## config.mk

```make
export PLATFORM = asap7
export DESIGN_NAME = ctrl_pipeline_unit_flat
export DESIGN_NICKNAME = d
export VERILOG_FILES = /design/src/rtl/ctrl_pipeline_unit_if.sv /design/src/rtl/ctrl_pipeline_unit.sv /design/src/flat_wrapper.sv
export SDC_FILE = /design/constraint.sdc
export NUM_CORES = 1
export LEC_CHECK = 0
export BUFFER_PORTS_ARGS = -buffer_cell BUFx2_ASAP7_75t_R
export CORE_MARGIN = 2
export CORE_UTILIZATION = 57
export CORNER = BC
export DETAILED_ROUTE_END_ITERATION = 16
export GPL_TIMING_DRIVEN = 0
export PLACE_DENSITY = 0.89
export SLEW_MARGIN = 20
export SYNTH_ARGS = -nofsm -noshare
export SYNTH_HDL_FRONTEND = slang
export SYNTH_SLANG_ARGS = --single-unit
```

## constraint.sdc

```tcl
# times in ps, capacitances in fF
create_clock -name clk -period 231 [get_ports clk]
set_input_delay 11.55 -clock clk [delete_from_list [all_inputs] [get_ports clk]]
set_output_delay 11.55 -clock clk [all_outputs]
set_load 5 [all_outputs]
```

## src/rtl/ctrl_pipeline_unit_if.sv

```systemverilog
// ---------------------------------------------------------------------------
// ctrl_pipeline_unit_if
// Bundles the fetch handshake, the pipeline steering inputs and the EX/MEM/WB
// control outputs of ctrl_pipeline_unit.
//   master : fetch/steering side (drives if_valid, if_instr, stall_i, flush_i)
//   slave  : ctrl_pipeline_unit (drives id_ready_o and all *_o bundles)
// Signals:
//   if_valid/if_instr/id_ready_o      fetch -> ID handshake
//   stall_i                           global freeze
//   flush_i                           branch/jump redirect resolved in EX
//   ex_valid_o/ex_ctrl_o/ex_rd_o      {jalr, bruOp[2:0], aluOp[3:0], aluSrc[1:0]}
//   mem_valid_o/mem_ctrl_o/mem_rd_o   {memOp[2:0], memWr, memRd}
//   wb_valid_o/wb_ctrl_o/wb_rd_o      {regWr, memToReg}
//   illegal_o                         one-cycle pulse after an illegal op enters WB
// ---------------------------------------------------------------------------
interface ctrl_pipeline_unit_if #(
  parameter int XLEN = 32,
  parameter int NREG = 32
);
  localparam int RW = $clog2(NREG);

  logic            if_valid;
  logic [XLEN-1:0] if_instr;
  logic            id_ready_o;
  logic            stall_i;
  logic            flush_i;
  logic            ex_valid_o;
  logic [9:0]      ex_ctrl_o;
  logic [RW-1:0]   ex_rd_o;
  logic            mem_valid_o;
  logic [4:0]      mem_ctrl_o;
  logic [RW-1:0]   mem_rd_o;
  logic            wb_valid_o;
  logic [1:0]      wb_ctrl_o;
  logic [RW-1:0]   wb_rd_o;
  logic            illegal_o;

  modport master (
    output if_valid, if_instr, stall_i, flush_i,
    input  id_ready_o,
    input  ex_valid_o, ex_ctrl_o, ex_rd_o,
    input  mem_valid_o, mem_ctrl_o, mem_rd_o,
    input  wb_valid_o, wb_ctrl_o, wb_rd_o,
    input  illegal_o
  );

  modport slave (
    input  if_valid, if_instr, stall_i, flush_i,
    output id_ready_o,
    output ex_valid_o, ex_ctrl_o, ex_rd_o,
    output mem_valid_o, mem_ctrl_o, mem_rd_o,
    output wb_valid_o, wb_ctrl_o, wb_rd_o,
    output illegal_o
  );
endinterface

```

## src/rtl/ctrl_pipeline_unit.sv

```systemverilog
// ---------------------------------------------------------------------------
// ctrl_pipeline_unit
// Pipelined RV32I control unit: registers the fetched instruction into ID,
// decodes it, and carries the EX/MEM/WB control bundles through valid-tagged
// stage registers. Handles load-use hazards (configurable bubble count),
// branch flush, global freeze and illegal-opcode reporting.
// Ports:
//   clk   clock
//   rstN  asynchronous active-low reset
//   bus   ctrl_pipeline_unit_if.slave (fetch handshake, steering, stage bundles)
// Encodings:
//   aluOp : ADD=0 SUB=1 SLL=2 SLT=3 SLTU=4 XOR=5 SRL=6 SRA=7 OR=8 AND=9 LUI=10
//   bruOp : NONE=0 EQ=1 NE=2 LT=3 GE=4 LTU=5 GEU=6 JAL=7
//   aluSrc: bit1 selects PC as operand A, bit0 selects immediate as operand B
//   memOp : load/store funct3 (0 for non-memory ops)
// ---------------------------------------------------------------------------
module ctrl_pipeline_unit #(
  parameter int XLEN             = 32,
  parameter int NREG             = 32,
  parameter int LOAD_USE_BUBBLES = 1
) (
  input logic                clk,
  input logic                rstN,
  ctrl_pipeline_unit_if.slave bus
);
  localparam int RW = $clog2(NREG);
  localparam logic [1:0] BUBBLE_RELOAD = 2'(LOAD_USE_BUBBLES - 1);

  localparam logic [3:0] ALU_ADD  = 4'd0;
  localparam logic [3:0] ALU_SUB  = 4'd1;
  localparam logic [3:0] ALU_SLL  = 4'd2;
  localparam logic [3:0] ALU_SLT  = 4'd3;
  localparam logic [3:0] ALU_SLTU = 4'd4;
  localparam logic [3:0] ALU_XOR  = 4'd5;
  localparam logic [3:0] ALU_SRL  = 4'd6;
  localparam logic [3:0] ALU_SRA  = 4'd7;
  localparam logic [3:0] ALU_OR   = 4'd8;
  localparam logic [3:0] ALU_AND  = 4'd9;
  localparam logic [3:0] ALU_LUI  = 4'd10;

  localparam logic [2:0] BRU_NONE = 3'd0;
  localparam logic [2:0] BRU_EQ   = 3'd1;
  localparam logic [2:0] BRU_NE   = 3'd2;
  localparam logic [2:0] BRU_LT   = 3'd3;
  localparam logic [2:0] BRU_GE   = 3'd4;
  localparam logic [2:0] BRU_LTU  = 3'd5;
  localparam logic [2:0] BRU_GEU  = 3'd6;
  localparam logic [2:0] BRU_JAL  = 3'd7;

  localparam logic [6:0] OP_R      = 7'b0110011;
  localparam logic [6:0] OP_IMM    = 7'b0010011;
  localparam logic [6:0] OP_LOAD   = 7'b0000011;
  localparam logic [6:0] OP_STORE  = 7'b0100011;
  localparam logic [6:0] OP_BRANCH = 7'b1100011;
  localparam logic [6:0] OP_LUI    = 7'b0110111;
  localparam logic [6:0] OP_AUIPC  = 7'b0010111;
  localparam logic [6:0] OP_JAL    = 7'b1101111;
  localparam logic [6:0] OP_JALR   = 7'b1100111;

  typedef struct packed {
    logic       jalr;
    logic [2:0] bru;
    logic [3:0] alu;
    logic [1:0] src;
    logic [2:0] mem_op;
    logic       mem_wr;
    logic       mem_rd;
    logic       reg_wr;
    logic       mem_to_reg;
    logic       illegal;
    logic       use_rs1;
    logic       use_rs2;
  } dec_t;

  // funct3 -> ALU op; alt (instr[30]) picks SUB only for R-type, SRA for both
  function automatic logic [3:0] alu_sel(input logic [2:0] f3, input logic alt,
                                         input logic is_r);
    logic [3:0] op;
    case (f3)
      3'b000:  op = (is_r && alt) ? ALU_SUB : ALU_ADD;
      3'b001:  op = ALU_SLL;
      3'b010:  op = ALU_SLT;
      3'b011:  op = ALU_SLTU;
      3'b100:  op = ALU_XOR;
      3'b101:  op = alt ? ALU_SRA : ALU_SRL;
      3'b110:  op = ALU_OR;
      3'b111:  op = ALU_AND;
      default: op = ALU_ADD;
    endcase
    return op;
  endfunction

  // Branch funct3 -> BRU op; reserved codes compare nothing
  function automatic logic [2:0] bru_sel(input logic [2:0] f3);
    logic [2:0] op;
    case (f3)
      3'b000:  op = BRU_EQ;
      3'b001:  op = BRU_NE;
      3'b100:  op = BRU_LT;
      3'b101:  op = BRU_GE;
      3'b110:  op = BRU_LTU;
      3'b111:  op = BRU_GEU;
      default: op = BRU_NONE;
    endcase
    return op;
  endfunction

  // Full control truth table; unknown opcodes give all-zero controls + illegal
  function automatic dec_t decode(input logic [31:0] instr);
    dec_t d;
    d = '0;
    case (instr[6:0])
      OP_R: begin
        d.alu = alu_sel(instr[14:12], instr[30], 1'b1);
        d.reg_wr = 1'b1; d.use_rs1 = 1'b1; d.use_rs2 = 1'b1;
      end
      OP_IMM: begin
        d.alu = alu_sel(instr[14:12], instr[30], 1'b0);
        d.src = 2'b01; d.reg_wr = 1'b1; d.use_rs1 = 1'b1;
      end
      OP_LOAD: begin
        d.alu = ALU_ADD; d.src = 2'b01; d.mem_op = instr[14:12]; d.mem_rd = 1'b1;
        d.reg_wr = 1'b1; d.mem_to_reg = 1'b1; d.use_rs1 = 1'b1;
      end
      OP_STORE: begin
        d.alu = ALU_ADD; d.src = 2'b01; d.mem_op = instr[14:12]; d.mem_wr = 1'b1;
        d.use_rs1 = 1'b1; d.use_rs2 = 1'b1;
      end
      OP_BRANCH: begin
        d.alu = ALU_SUB; d.bru = bru_sel(instr[14:12]);
        d.use_rs1 = 1'b1; d.use_rs2 = 1'b1;
      end
      OP_LUI: begin
        d.alu = ALU_LUI; d.src = 2'b01; d.reg_wr = 1'b1;
      end
      OP_AUIPC: begin
        d.alu = ALU_ADD; d.src = 2'b11; d.reg_wr = 1'b1;
      end
      OP_JAL: begin
        d.alu = ALU_ADD; d.src = 2'b11; d.bru = BRU_JAL; d.reg_wr = 1'b1;
      end
      OP_JALR: begin
        d.alu = ALU_ADD; d.src = 2'b01; d.jalr = 1'b1; d.reg_wr = 1'b1;
        d.use_rs1 = 1'b1;
      end
      default: d.illegal = 1'b1;
    endcase
    return d;
  endfunction

  // ID stage and hazard counter
  logic          id_valid_r;
  logic [31:0]   id_instr_r;
  logic [1:0]    cnt_r;
  // EX stage
  logic          ex_valid_r;
  logic [9:0]    ex_ctrl_r;
  logic [RW-1:0] ex_rd_r;
  logic [4:0]    ex_mem_r;
  logic [1:0]    ex_wb_r;
  logic          ex_ill_r;
  // MEM stage
  logic          mem_valid_r;
  logic [4:0]    mem_ctrl_r;
  logic [RW-1:0] mem_rd_r;
  logic [1:0]    mem_wb_r;
  logic          mem_ill_r;
  // WB stage
  logic          wb_valid_r;
  logic [1:0]    wb_ctrl_r;
  logic [RW-1:0] wb_rd_r;
  logic          wb_ill_r;
  logic          wb_fresh_r;
  logic          illegal_r;

  dec_t          dec_s;
  logic [RW-1:0] rd_s, rs1_s, rs2_s;
  logic          hazard_now_s;
  logic          id_valid_nxt_s;
  logic [31:0]   id_instr_nxt_s;
  logic [1:0]    cnt_nxt_s;
  logic          ex_valid_nxt_s;
  logic [9:0]    ex_ctrl_nxt_s;
  logic [RW-1:0] ex_rd_nxt_s;
  logic [4:0]    ex_mem_nxt_s;
  logic [1:0]    ex_wb_nxt_s;
  logic          ex_ill_nxt_s;

  // Decode the ID register and detect a load-use dependency on the EX load
  always_comb begin
    dec_s  = decode(id_instr_r);
    rd_s   = RW'(id_instr_r[11:7]);
    rs1_s  = RW'(id_instr_r[19:15]);
    rs2_s  = RW'(id_instr_r[24:20]);
    hazard_now_s = ex_valid_r && ex_mem_r[0] && (ex_rd_r != '0) && id_valid_r &&
                   ((dec_s.use_rs1 && (rs1_s == ex_rd_r)) ||
                    (dec_s.use_rs2 && (rs2_s == ex_rd_r)));
  end

  // Next ID/EX/counter contents for a non-stalled edge: flush > counter > hazard > advance
  always_comb begin
    id_valid_nxt_s = id_valid_r;
    id_instr_nxt_s = id_instr_r;
    cnt_nxt_s      = cnt_r;
    ex_valid_nxt_s = 1'b0;
    ex_ctrl_nxt_s  = 10'd0;
    ex_rd_nxt_s    = '0;
    ex_mem_nxt_s   = 5'd0;
    ex_wb_nxt_s    = 2'd0;
    ex_ill_nxt_s   = 1'b0;
    if (bus.flush_i) begin
      id_valid_nxt_s = 1'b0;
      id_instr_nxt_s = 32'd0;
      cnt_nxt_s      = 2'd0;
    end else if (cnt_r != 2'd0) begin
      cnt_nxt_s = cnt_r - 2'd1;
    end else if (hazard_now_s) begin
      cnt_nxt_s = BUBBLE_RELOAD;
    end else begin
      if (id_valid_r) begin
        ex_valid_nxt_s = 1'b1;
        ex_ctrl_nxt_s  = {dec_s.jalr, dec_s.bru, dec_s.alu, dec_s.src};
        ex_rd_nxt_s    = dec_s.reg_wr ? rd_s : '0;
        ex_mem_nxt_s   = {dec_s.mem_op, dec_s.mem_wr, dec_s.mem_rd};
        ex_wb_nxt_s    = {dec_s.reg_wr, dec_s.mem_to_reg};
        ex_ill_nxt_s   = dec_s.illegal;
      end else begin
        ex_valid_nxt_s = 1'b0;
      end
      if (bus.if_valid) begin
        id_valid_nxt_s = 1'b1;
        id_instr_nxt_s = bus.if_instr[31:0];
      end else begin
        id_valid_nxt_s = 1'b0;
        id_instr_nxt_s = 32'd0;
      end
    end
  end

  // Stage registers; stall freezes everything including the counter
  always_ff @(posedge clk or negedge rstN) begin
    if (!rstN) begin
      id_valid_r  <= 1'b0;  id_instr_r <= 32'd0;  cnt_r <= 2'd0;
      ex_valid_r  <= 1'b0;  ex_ctrl_r  <= 10'd0;  ex_rd_r  <= '0;
      ex_mem_r    <= 5'd0;  ex_wb_r    <= 2'd0;   ex_ill_r <= 1'b0;
      mem_valid_r <= 1'b0;  mem_ctrl_r <= 5'd0;   mem_rd_r <= '0;
      mem_wb_r    <= 2'd0;  mem_ill_r  <= 1'b0;
      wb_valid_r  <= 1'b0;  wb_ctrl_r  <= 2'd0;   wb_rd_r  <= '0;
      wb_ill_r    <= 1'b0;
    end else if (!bus.stall_i) begin
      id_valid_r  <= id_valid_nxt_s;  id_instr_r <= id_instr_nxt_s;  cnt_r <= cnt_nxt_s;
      ex_valid_r  <= ex_valid_nxt_s;  ex_ctrl_r  <= ex_ctrl_nxt_s;   ex_rd_r  <= ex_rd_nxt_s;
      ex_mem_r    <= ex_mem_nxt_s;    ex_wb_r    <= ex_wb_nxt_s;     ex_ill_r <= ex_ill_nxt_s;
      mem_valid_r <= ex_valid_r;      mem_ctrl_r <= ex_mem_r;        mem_rd_r <= ex_rd_r;
      mem_wb_r    <= ex_wb_r;         mem_ill_r  <= ex_ill_r;
      wb_valid_r  <= mem_valid_r;     wb_ctrl_r  <= mem_wb_r;        wb_rd_r  <= mem_rd_r;
      wb_ill_r    <= mem_ill_r;
    end else begin
      cnt_r <= cnt_r;
    end
  end

  // One-shot illegal report: only the edge right after WB was loaded may fire it
  always_ff @(posedge clk or negedge rstN) begin
    if (!rstN) begin
      wb_fresh_r <= 1'b0;
      illegal_r  <= 1'b0;
    end else begin
      wb_fresh_r <= !bus.stall_i;
      illegal_r  <= wb_fresh_r && wb_valid_r && wb_ill_r;
    end
  end

  assign bus.id_ready_o  = !bus.stall_i && (cnt_r == 2'd0) && !hazard_now_s;
  assign bus.ex_valid_o  = ex_valid_r;
  assign bus.ex_ctrl_o   = ex_ctrl_r;
  assign bus.ex_rd_o     = ex_rd_r;
  assign bus.mem_valid_o = mem_valid_r;
  assign bus.mem_ctrl_o  = mem_ctrl_r;
  assign bus.mem_rd_o    = mem_rd_r;
  assign bus.wb_valid_o  = wb_valid_r;
  assign bus.wb_ctrl_o   = wb_ctrl_r;
  assign bus.wb_rd_o     = wb_rd_r;
  assign bus.illegal_o   = illegal_r;
endmodule
```

## src/flat_wrapper.sv

```systemverilog
// flat-port wrapper written by rule: the top's interface ports become plain ports
module ctrl_pipeline_unit_flat 
#(
  parameter int XLEN             = 32,
  parameter int NREG             = 32,
  parameter int LOAD_USE_BUBBLES = 1
)
  (clk, rstN, bus_if_valid, bus_if_instr, bus_stall_i, bus_flush_i, bus_id_ready_o, bus_ex_valid_o, bus_ex_ctrl_o, bus_ex_rd_o, bus_mem_valid_o, bus_mem_ctrl_o, bus_mem_rd_o, bus_wb_valid_o, bus_wb_ctrl_o, bus_wb_rd_o, bus_illegal_o);
  ctrl_pipeline_unit_if #(.XLEN(XLEN), .NREG(NREG)) bus_i ();
  input logic clk;
  input logic rstN;
  input wire logic [$bits(bus_i.if_valid)-1:0] bus_if_valid;
  input wire logic [$bits(bus_i.if_instr)-1:0] bus_if_instr;
  input wire logic [$bits(bus_i.stall_i)-1:0] bus_stall_i;
  input wire logic [$bits(bus_i.flush_i)-1:0] bus_flush_i;
  output wire logic [$bits(bus_i.id_ready_o)-1:0] bus_id_ready_o;
  output wire logic [$bits(bus_i.ex_valid_o)-1:0] bus_ex_valid_o;
  output wire logic [$bits(bus_i.ex_ctrl_o)-1:0] bus_ex_ctrl_o;
  output wire logic [$bits(bus_i.ex_rd_o)-1:0] bus_ex_rd_o;
  output wire logic [$bits(bus_i.mem_valid_o)-1:0] bus_mem_valid_o;
  output wire logic [$bits(bus_i.mem_ctrl_o)-1:0] bus_mem_ctrl_o;
  output wire logic [$bits(bus_i.mem_rd_o)-1:0] bus_mem_rd_o;
  output wire logic [$bits(bus_i.wb_valid_o)-1:0] bus_wb_valid_o;
  output wire logic [$bits(bus_i.wb_ctrl_o)-1:0] bus_wb_ctrl_o;
  output wire logic [$bits(bus_i.wb_rd_o)-1:0] bus_wb_rd_o;
  output wire logic [$bits(bus_i.illegal_o)-1:0] bus_illegal_o;
  assign bus_i.if_valid = bus_if_valid;
  assign bus_i.if_instr = bus_if_instr;
  assign bus_i.stall_i = bus_stall_i;
  assign bus_i.flush_i = bus_flush_i;
  assign bus_id_ready_o = bus_i.id_ready_o;
  assign bus_ex_valid_o = bus_i.ex_valid_o;
  assign bus_ex_ctrl_o = bus_i.ex_ctrl_o;
  assign bus_ex_rd_o = bus_i.ex_rd_o;
  assign bus_mem_valid_o = bus_i.mem_valid_o;
  assign bus_mem_ctrl_o = bus_i.mem_ctrl_o;
  assign bus_mem_rd_o = bus_i.mem_rd_o;
  assign bus_wb_valid_o = bus_i.wb_valid_o;
  assign bus_wb_ctrl_o = bus_i.wb_ctrl_o;
  assign bus_wb_rd_o = bus_i.wb_rd_o;
  assign bus_illegal_o = bus_i.illegal_o;
  ctrl_pipeline_unit #(.XLEN(XLEN), .NREG(NREG), .LOAD_USE_BUBBLES(LOAD_USE_BUBBLES)) u_core (.clk(clk), .rstN(rstN), .bus(bus_i));
endmodule
```

# ---- Word-level counts from Yosys, hierarchy flattened
# Cells that the tools add are included.
dict set report op_classes {
  n_addsub 1
  eq_ne 20
  n_reduce_logical 27
  mux 52
  bitwise 1
}
# op n
set op_table {}
lappend op_table {{31-bit 2-to-1 mux} 4}
lappend op_table {{4-bit case mux with 8 select lines} 2}
lappend op_table {{5-bit 2-to-1 mux} 9}
lappend op_table {{10-bit 2-to-1 mux} 4}
lappend op_table {{7-bit by 6-bit equality test with 1-bit output (second input constant)} 3}
lappend op_table {{7-bit equality test (second input constant)} 3}
lappend op_table {{1-bit 2-to-1 mux} 21}
lappend op_table {{3-bit case mux with 6 select lines} 1}
lappend op_table {{4-bit case mux with 4 select lines} 1}
lappend op_table {{7-bit by 5-bit equality test with 1-bit output (second input constant)} 2}
lappend op_table {{2-bit 2-to-1 mux} 7}
lappend op_table {{3-bit equality test (second input constant)} 4}
lappend op_table {{5-bit equality test} 2}
lappend op_table {{1-bit logical AND} 10}
lappend op_table {{9-bit OR reduction} 1}
lappend op_table {{7-bit by 2-bit equality test with 1-bit output (second input constant)} 1}
lappend op_table {{7-bit OR reduction} 1}
lappend op_table {{3-bit by 2-bit equality test with 1-bit output (second input constant)} 2}
lappend op_table {{3-bit case mux with 2 select lines} 1}
lappend op_table {{6-bit OR reduction} 1}
lappend op_table {{5-bit nonzero test} 1}
lappend op_table {{5-bit OR reduction} 1}
lappend op_table {{2-bit inequality test (second input constant)} 2}
lappend op_table {{2-bit case mux with 2 select lines} 1}
lappend op_table {{other kinds (14)} 16}
dict set report word_totals {
  in_bits 37
  out_inout_bits 37
  wordCells 121
  reg_bits 83
}

# ---- Depth between registers and ports, before layout
# Gate-level depths: netlist of the first run.
dict set report logic_depth {
  depth_word 9
  ltp_mapped 8
  depth_no_buf 6
}

# ---- Worst setup path before layout of the first run
# Ideal clock, no wire load.
dict set report synth_timing {
  path_kind {reg2reg}
  from {register u_core.id_instr_r[2]}
  to {register u_core.ex_rd_r[1], in the netlist u_core.bus.ex_rd_o[1]}
  arrival_time_ps 194.0
  required_ps 216.3
  synth_period_minus_slack_ps 208.6
  slack_ps 22.4
  path_buffers 1
  stages_incl_launch_ff 8
  path_cell_list {DFFASRHQNx1 -> AND2x2 -> AND2x2 -> AND5x1 -> OAI21x1 -> BUFx3 -> AND5x1 -> AO21x2}
}
dict set report synth_between {
  elab_chain_len 9
}
# element line
set synth_rtl {}
lappend synth_rtl {{from (decl)} ctrl_pipeline_unit.sv:153} ;# logic [31:0] id_instr_r;
lappend synth_rtl {{from (signal assigned)} ctrl_pipeline_unit.sv:251} ;# id_valid_r <= id_valid_nxt_s; id_instr_r <= id_instr_nxt_s; cnt_r <= cnt_nxt_s;
lappend synth_rtl {{branches (longest 6 deep; another with 7-bit by 2-bit equality test with 1-bit output)} --}
lappend synth_rtl {{5-bit 2-to-1 mux (*)} ctrl_pipeline_unit.sv:217} ;# end else if (hazard_now_s) begin
lappend synth_rtl {{5-bit 2-to-1 mux (*)} ctrl_pipeline_unit.sv:215} ;# end else if (cnt_r != 2'd0) begin
lappend synth_rtl {{5-bit 2-to-1 mux (*)} ctrl_pipeline_unit.sv:211} ;# if (bus.flush_i) begin
lappend synth_rtl {{to (signal assigned)} ctrl_pipeline_unit.sv:252} ;# ex_valid_r <= ex_valid_nxt_s; ex_ctrl_r <= ex_ctrl_nxt_s; ex_rd_r <= ex_rd_nxt_s;
lappend synth_rtl {{to (decl)} ctrl_pipeline_unit.sv:158} ;# logic [RW-1:0] ex_rd_r;
# Every way passes the cells marked *.
# A chain may end at the register's enable or synchronous reset.

# ---- Worst setup path in the final report of the first run
dict set report layout_timing {
  from {register u_core.ex_rd_r[4], in the netlist u_core.bus.ex_rd_o[4]}
  to {output bus_id_ready_o}
}
dict set report layout_between {
  elab_chain_len 6
}
# element line
set layout_rtl {}
lappend layout_rtl {{5-bit equality test, or another cell as far along} ctrl_pipeline_unit.sv:196} ;# ((dec_s.use_rs1 && (rs1_s == ex_rd_r)) ||
lappend layout_rtl {{1-bit logical AND (on tied branches)} {ctrl_pipeline_unit.sv:196, ctrl_pipeline_unit.sv:195, ctrl_pipeline_unit.sv:197}}
lappend layout_rtl {{1-bit logical OR / 1-bit logical AND (equally long branches)} {ctrl_pipeline_unit.sv:196, ctrl_pipeline_unit.sv:195}}
lappend layout_rtl {{1-bit logical AND (*)} ctrl_pipeline_unit.sv:195} ;# hazard_now_s = ex_valid_r && ex_mem_r[0] && (ex_rd_r != '0) && id_valid_r &&
lappend layout_rtl {{1-bit logical NOT (*)} ctrl_pipeline_unit.sv:274} ;# assign bus.id_ready_o = !bus.stall_i && (cnt_r == 2'd0) && !hazard_now_s;
lappend layout_rtl {{1-bit logical AND (*)} ctrl_pipeline_unit.sv:274}
lappend layout_rtl {{to (decl)} flat_wrapper.sv:16} ;# output wire logic [$bits(bus_i.id_ready_o)-1:0] bus_id_ready_o;
# Every way passes the cells marked *; elsewhere a longest branch is shown, timed or not.

==> impl_results.md, run 1 <==
- Setup crit start kind: flip-flop
- Clk pin slew, worst setup/hold paths: 26 ps
- Multi-input gate area: about 22 um^2
- Post-synth top flop: DFFASRHQNx1
- Starting Density: 0.598
- Synth area leaders: DFFASRHQNx1, AO32x1, INVx1
- Hold Path Class: in -> reg
- Fin crit share: 1.07
- Die Wd: 13.8 um
- Cells on worst reg2reg path: 8
- CP Capture Point: bus_id_ready_o
- Number of global-route vias before repair: between 4000 and 5000
- Fin nets: about 670
- Post-synth cell types: 37
- Slew headroom: 0.821
- Setup Crit Path Kind: reg -> out
- Synthesized area: roughly 55 um^2
- Largest net degree at the start of global routing: 77
- Filler Cells Inserted: around 350
- # setup viols final: 2
- Die area: between 150 and 200 um^2
- Core Box Area: a little over 90 um^2
- CTS tree: built
- DRT Wirelength: about 1.6 mm
- CTS max path bufs: 2
- Total GRT Usage: 0.0892
- Global-route wire length before repair: 2.23 mm
- Max VDD drop: 0.00433 V
- CP Cell Sequence: XNOR2x2 > AND2x4 > AND5x2 > OAI21x1 > NAND2x2 > BUFx6f > INVx3 > BUFx6f
- Skew final: just under 5 ps
- Final slew viol count: 0
- Critical path's slowest cell: DFFASRHQNx1
- Max incr delay on CP: between 50 and 60 ps
- Crit. Startpoint: u_core.bus.ex_rd_o[4]
- Die Y: 13.8 um
- Setup tns final: -19.0 ps
- Top delay family on crit path: simple AND/OR/NAND/NOR gates
- Pwr per Cell Area: 11400 nW/um^2
- DR vias/cell: roughly 7
- Worst Path Buf+Inv: 3
- Avg Cell Area, Syn: ~0.15 um^2
- Beginning of the worst register-to-register path: u_core.id_instr_r[0]
- Sequential fraction of the synthesis area: 0.525
- Total iterations of the first detailed-routing run: 4
- Clock period minus worst slack: 248 ps
- Most frequent cells in the layout: BUFx2, DFFASRHQNx1, TIEHIx1
- Synth Register Bits: 76
- YS warnings: 1
- # IOs: 74
- Commonest non-fill, non-tap cell in the layout: BUFx2
- Aggregate global routing overflow: 0
- IO Port Bufs: between 60 and 70
- Critical path required time: approximately 220 ps
- Share of the synthesized area in the top cell type: 0.525
- Most frequent CP cell: BUFx6f
- Synth area leader: DFFASRHQNx1
- Levels on crit path: 8
- DR DRC count: 0
- M2 WL: between 400 and 500 um
- Htree depth: 3
- Status: complete, but fails checks
- Leak pwr: approximately 38 nW
- Max-cap violation count: 0
- Max Fclk: just over 4 GHz
- Post-synth ARST share: 1.00
- Post-route ant nets: 0
- Detail-routed net length per standard cell: 2.23 um
- Synth Instances: between 300 and 400
- Worst skew pair latency: 49 ps
- RSZ-0062 raised after global routing: yes
- Ratio of cells with drive above 1 in the final layout: 0.443
- Root buf cell: BUFx2
- Via count: just under 5000
- CP endpoint kind: output pin
- Arr. time, crit path: 236 ps
- Clock Sink Count: 76
- Failing checks: negative setup slack
- Initial DRC Count: 179
- Terminus of the critical flop-to-flop path: u_core.ex_wb_r[0]
- Least-Margin Pin Slew: between 50 and 60 ps
- Final worst slack: -16.8 ps
- Final Hold Viols: 0
- Worst-path maximum fanout: 3
- Ant diodes: 0
- Placer congestion estimate: between 0.5 and 0.6
- TritonCTS Buffers: 9
- Row cnt: 35
- Register area: 28.8 um^2
- M3 WL: approximately 830 um
- DR WL M4: approximately 220 um
- Layout area overhead: 39.4%
- Dpl hpwl: ~910 um
- Reg2reg setup slack: -2 ps
- Hold Slack: a little under 7 ps
-- Yosys cell counts, types with 4 or more instances --
cell type	instances
AND2x2	13
AND3x1	11
AND5x1	12
AO21x1	11
AO22x1	11
AO32x1	34
BUFx2	11
BUFx3	4
DFFASRHQNx1	76
INVx1	73
NAND2x1	30
NOR2x1	5
OA21x2	29
OR3x1	4
XNOR2x2	6
-- worst min-delay path, cell delays in order --
cell and delay (ps):
BUFx2 10, BUFx2 14, BUFx2 14, OR4x1 13
OAI21x1 5
-- power breakdown --
part | internal (mW) | total (mW) | switching, mW
clock | 0.114 | 0.285 | 0.171
sequential | 0.344 | 0.362 | 0.0182
combinational | 0.103 | 0.222 | 0.119
total | 0.562 | 0.869 | 0.307
-- state kept, by name (all words and copies together), names as in the netlist, 4 cells and up --
signal                 count
u_core.bus.mem_ctrl_o      4
u_core.ex_mem_r            4
u_core.id_instr_r         26
u_core.bus.ex_ctrl_o      10
u_core.bus.wb_rd_o         5
u_core.bus.mem_rd_o        5
u_core.bus.ex_rd_o         5
-- metrics by stage --
step	cells	power [mW]	cell area, um^2	setup WS, ps	util
after floorplan	442	0.493	58.2	22.4	-
after global placement	579	0.537	65.1	5.03	0.709
after detailed placement	579	0.540	65.1	2.27	0.709
after CTS	685	0.844	73.7	-15.9	0.803
after global routing	702	0.890	76.6	-22.6	0.833
final	702	0.869	76.6	-16.8	0.833
-- how the worst min path moves through the flow --
stage,startpoint,to,slack (ps),cells after the start
floorplan,rstN,u_core.bus.ex_ctrl_o[0],-5,0
detailed placement,bus_if_instr[21],u_core.id_instr_r[21],26,2
global placement,bus_if_instr[0],u_core.id_instr_r[0],25,2
CTS,bus_flush_i,u_core.cnt_r[0],6,5
finish,bus_flush_i,u_core.cnt_r[0],7,5
global route,bus_flush_i,u_core.cnt_r[0],5,5
-- metal layers --
metal | vias up | global-route usage | part of all wire
M1 | 1704 | - | -
M3 | 510 | 0.196 | 0.53
M7 | - | 0 | 0
M4 | 76 | 0.0367 | 0.14
M6 | 0 | 0 | 0
M5 | 0 | 0.0236 | 0.040
M2 | 2597 | 0.176 | 0.28
-- repair_timing --
action,in CTS,in global routing
setup buffers,9,8
endpoints found under the setup margin,1,28
cloned,0,4
hold endpoints to repair,34,16
hold buffers,83,4
pin swaps,7,20
resized for setup,11,12
-- final cells by class --
type	instances	area share
tie cells	76	0.0434
repair buffers	175	0.178
clock inverters	1	0.00114
well taps	70	0.0267
multi-input cells	196	0.289
inverters	76	0.0444
plain buffers	19	0.0246
flip-flops and latches	76	0.376
clock buffers	13	0.0158
-- kinds of logic (layout without fill, tap and decap cells) --
kind of cell           count (synthesis)  after routing  share of synthesized area
flip-flops                            76             76                      0.525
other                                  1             76                   0.000796
XOR/XNOR                              11             11                     0.0327
buffers and inverters                 95            284                     0.0924
AO/OA/AOI/OAI                         99            100                      0.201
AND/OR/NAND/NOR                       85             85                      0.148
Note: power is estimated with default switching activity, not from simulation.
==> run 2, diff against run 1 <==
Settings changed: PLACE_DENSITY 0.89 to 0.79, SKIP_CTS_REPAIR_TIMING from default to 1.
==> impl_results.md, run 2 (same netlist as run 1, synthesis figures left out) <==
- Pre-CTS WS: 1.93 ps (-0.334 ps)
- Ant diodes: 0 (unchanged)
- Setup Crit Path Kind: reg -> out
- DR vias/cell: 6.69 (-3.9%)
- DRT Wirelength: 1.44 mm (-8.0%)
- Post-layout util: 0.823 (-0.0110)
- Via count: 4682 (-4.2%)
- Pwr per Cell Area: 11400 nW/um^2 (+0.48%)
- Max Fclk: 3.80 GHz (-5.7%)
- Hold Path Class: in -> reg
- Largest net degree at the start of global routing: 77 (unchanged)
- Die Y: 13.8 um (unchanged)
- Clock Sink Count: 76 (unchanged)
- Most frequent cells in the layout: BUFx2, DFFASRHQNx1, TIEHIx1
- Initial DRC Count: 153 (-15%)
- Final worst slack: -31.9 ps (-15.1 ps)
- Setup crit start kind: flip-flop
- Die Wd: 13.8 um (unchanged)
- Max-cap violation count: 0 (unchanged)
- Global-route wire length before repair: 1.84 mm (-18%)
- Clock period minus worst slack: 263 ps (+15.1 ps)
- Core Box Area: 91.9 um^2 (unchanged)
- CTS max path bufs: 2 (unchanged)
- Fin crit share: 1.14 (+0.0652)
- Aggregate global routing overflow: 0 (unchanged)
- Detail-routed net length per standard cell: 2.05 um (-7.7%)
- Arr. time, crit path: 251 ps (+15 ps)
- Layout area overhead: 37.6%
- Post-route ant nets: 0 (unchanged)
- Commonest non-fill, non-tap cell in the layout: BUFx2
- Htree depth: 3 (unchanged)
- Critical path's slowest cell: DFFASRHQNx1
- Most frequent CP cell: BUFx6f
- Total GRT Usage: 0.0727 (-0.0165)
- Die area: 191 um^2 (unchanged)
- RSZ-0062 raised after global routing: yes
- Total iterations of the first detailed-routing run: 4 (unchanged)
- Dpl hpwl: 900 um (-1.4%)
- Biggest register: u_core.id_instr_r
- CP Cell Sequence: XNOR2x2 > AND2x4 > AND5x2 > OAI21x1 > NAND2x2 > BUFx6f > INVx3 > BUFx6f
- DR DRC count: 0 (unchanged)
- CTS tree: built
- IO Port Bufs: 67 (unchanged)
- Max reg flops: 26 (unchanged)
- Final Hold Viols: 0 (unchanged)
- Failing checks: negative setup slack
- CP endpoint kind: output pin
- Worst skew pair latency: 49 ps (about the same)
- Grt M3 use: 0.146 (-0.0501)
- Placer congestion estimate: 0.549 (-2.3%)
- Placed cells: 579 (unchanged)
- Worst Path Buf+Inv: 3 (unchanged)
- Root buf cell: BUFx2
- Row cnt: 35 (unchanged)
- # IOs: 74 (unchanged)
- Final slew viol count: 0 (unchanged)
- Slew headroom: 0.828 (+0.00623)
- Critical path required time: 219 ps (about the same)
- Max VDD drop: 0.00444 V (+2.4%)
- Top Usage Layer GRT: M2
- TritonCTS Buffers: 9 (unchanged)
- Post-Layout Cell Count: 700 (-0.28%)
- Clk pin slew, worst setup/hold paths: 31 ps (+5 ps)
- Least-Margin Pin Slew: 55.1 ps (-1.99 ps)
- Worst-path maximum fanout: 8 (+5)
- M2 Resource Use GR: 0.156 (-0.0205)
- Number of global-route vias before repair: 3569 (-17%)
- Starting Density: 0.598 (unchanged)
- Power after layout: 0.862 mW (-0.84%)
- Setup tns final: -38.4 ps (-19.4 ps)
- Leak pwr: 37.4 nW (-2.9%)
- # setup viols final: 7 (+5)
- Status: complete, but fails checks
- Skew final: 5.30 ps (+0.339 ps)
- Fin nets: 662 (-0.60%)
- Ratio of cells with drive above 1 in the final layout: 0.437 (-0.00653)
- GR M4 Demand/Resource: 0.0290 (-0.00775)
- Max incr delay on CP: 60 ps (+4 ps)
- Top delay family on crit path: flip-flops
[run 2: changes by cell type in the layout (fill, tap and decap cells not counted), sizes merged]
cell / delta
INV: +3
OA21: -1
BUF: -4
[run 2: final cells by class]
cell class                 count  area (um^2)
sequential                    76         28.8
clock inverter                 4        0.379
inverter                      76         3.40
buffer                        19         1.88
tap                           70         2.04
timing repair buffer         172         13.3
clock buffer                  12        0.977
tie                           76         3.32
fill                         397         16.3
multi-input combinational    195         21.4
[run 2: layer usage]
layer | wire length [um] | part of all wire
M2 | 438 | 0.30
M3 | 754 | 0.52
M4 | 182 | 0.13
M5 | 61 | 0.042
M6 | 0 | 0
M7 | 0 | 0
[run 2: stage by stage]
step | instance area, um^2 | hold WS [ps]
final | 75.6 | 5.59
after global routing | 75.6 | 2.28
after CTS | 66.5 | -29.4
after detailed placement | 65.1 | 25.5
after global placement | 65.1 | 25.2
after floorplan | 58.2 | -5.35
[run 2: final timing paths]
path,from,cells after the start,slack (ps),endpoint
setup / recovery,u_core.bus.ex_rd_o[2],8,-32,bus_id_ready_o
hold / removal,bus_flush_i,5,6,u_core.cnt_r[0]
setup reg to reg,u_core.bus.ex_rd_o[2],8,-2,u_core.id_instr_r[3]
hold reg to reg,u_core.bus.ex_ctrl_o[0],1,40,u_core.bus.ex_ctrl_o[0]
max in group asynchronous,rstN,5,197,u_core.id_instr_r[22]
min in group asynchronous,rstN,5,9,u_core.bus.ex_rd_o[2]
[run 2: tightest hold or removal path, stage by stage]
cell and delay, ps:
BUFx2 10, BUFx2 14, BUFx2 14, OR4x1 12, OAI21x1 6
[run 2: where the power goes]
group          leakage, nW  internal (mW)  switching (mW)
combinational         28.4          0.103           0.116
sequential            8.07          0.344          0.0178
clock                0.924         0.0957           0.185
total                 37.4          0.543           0.319
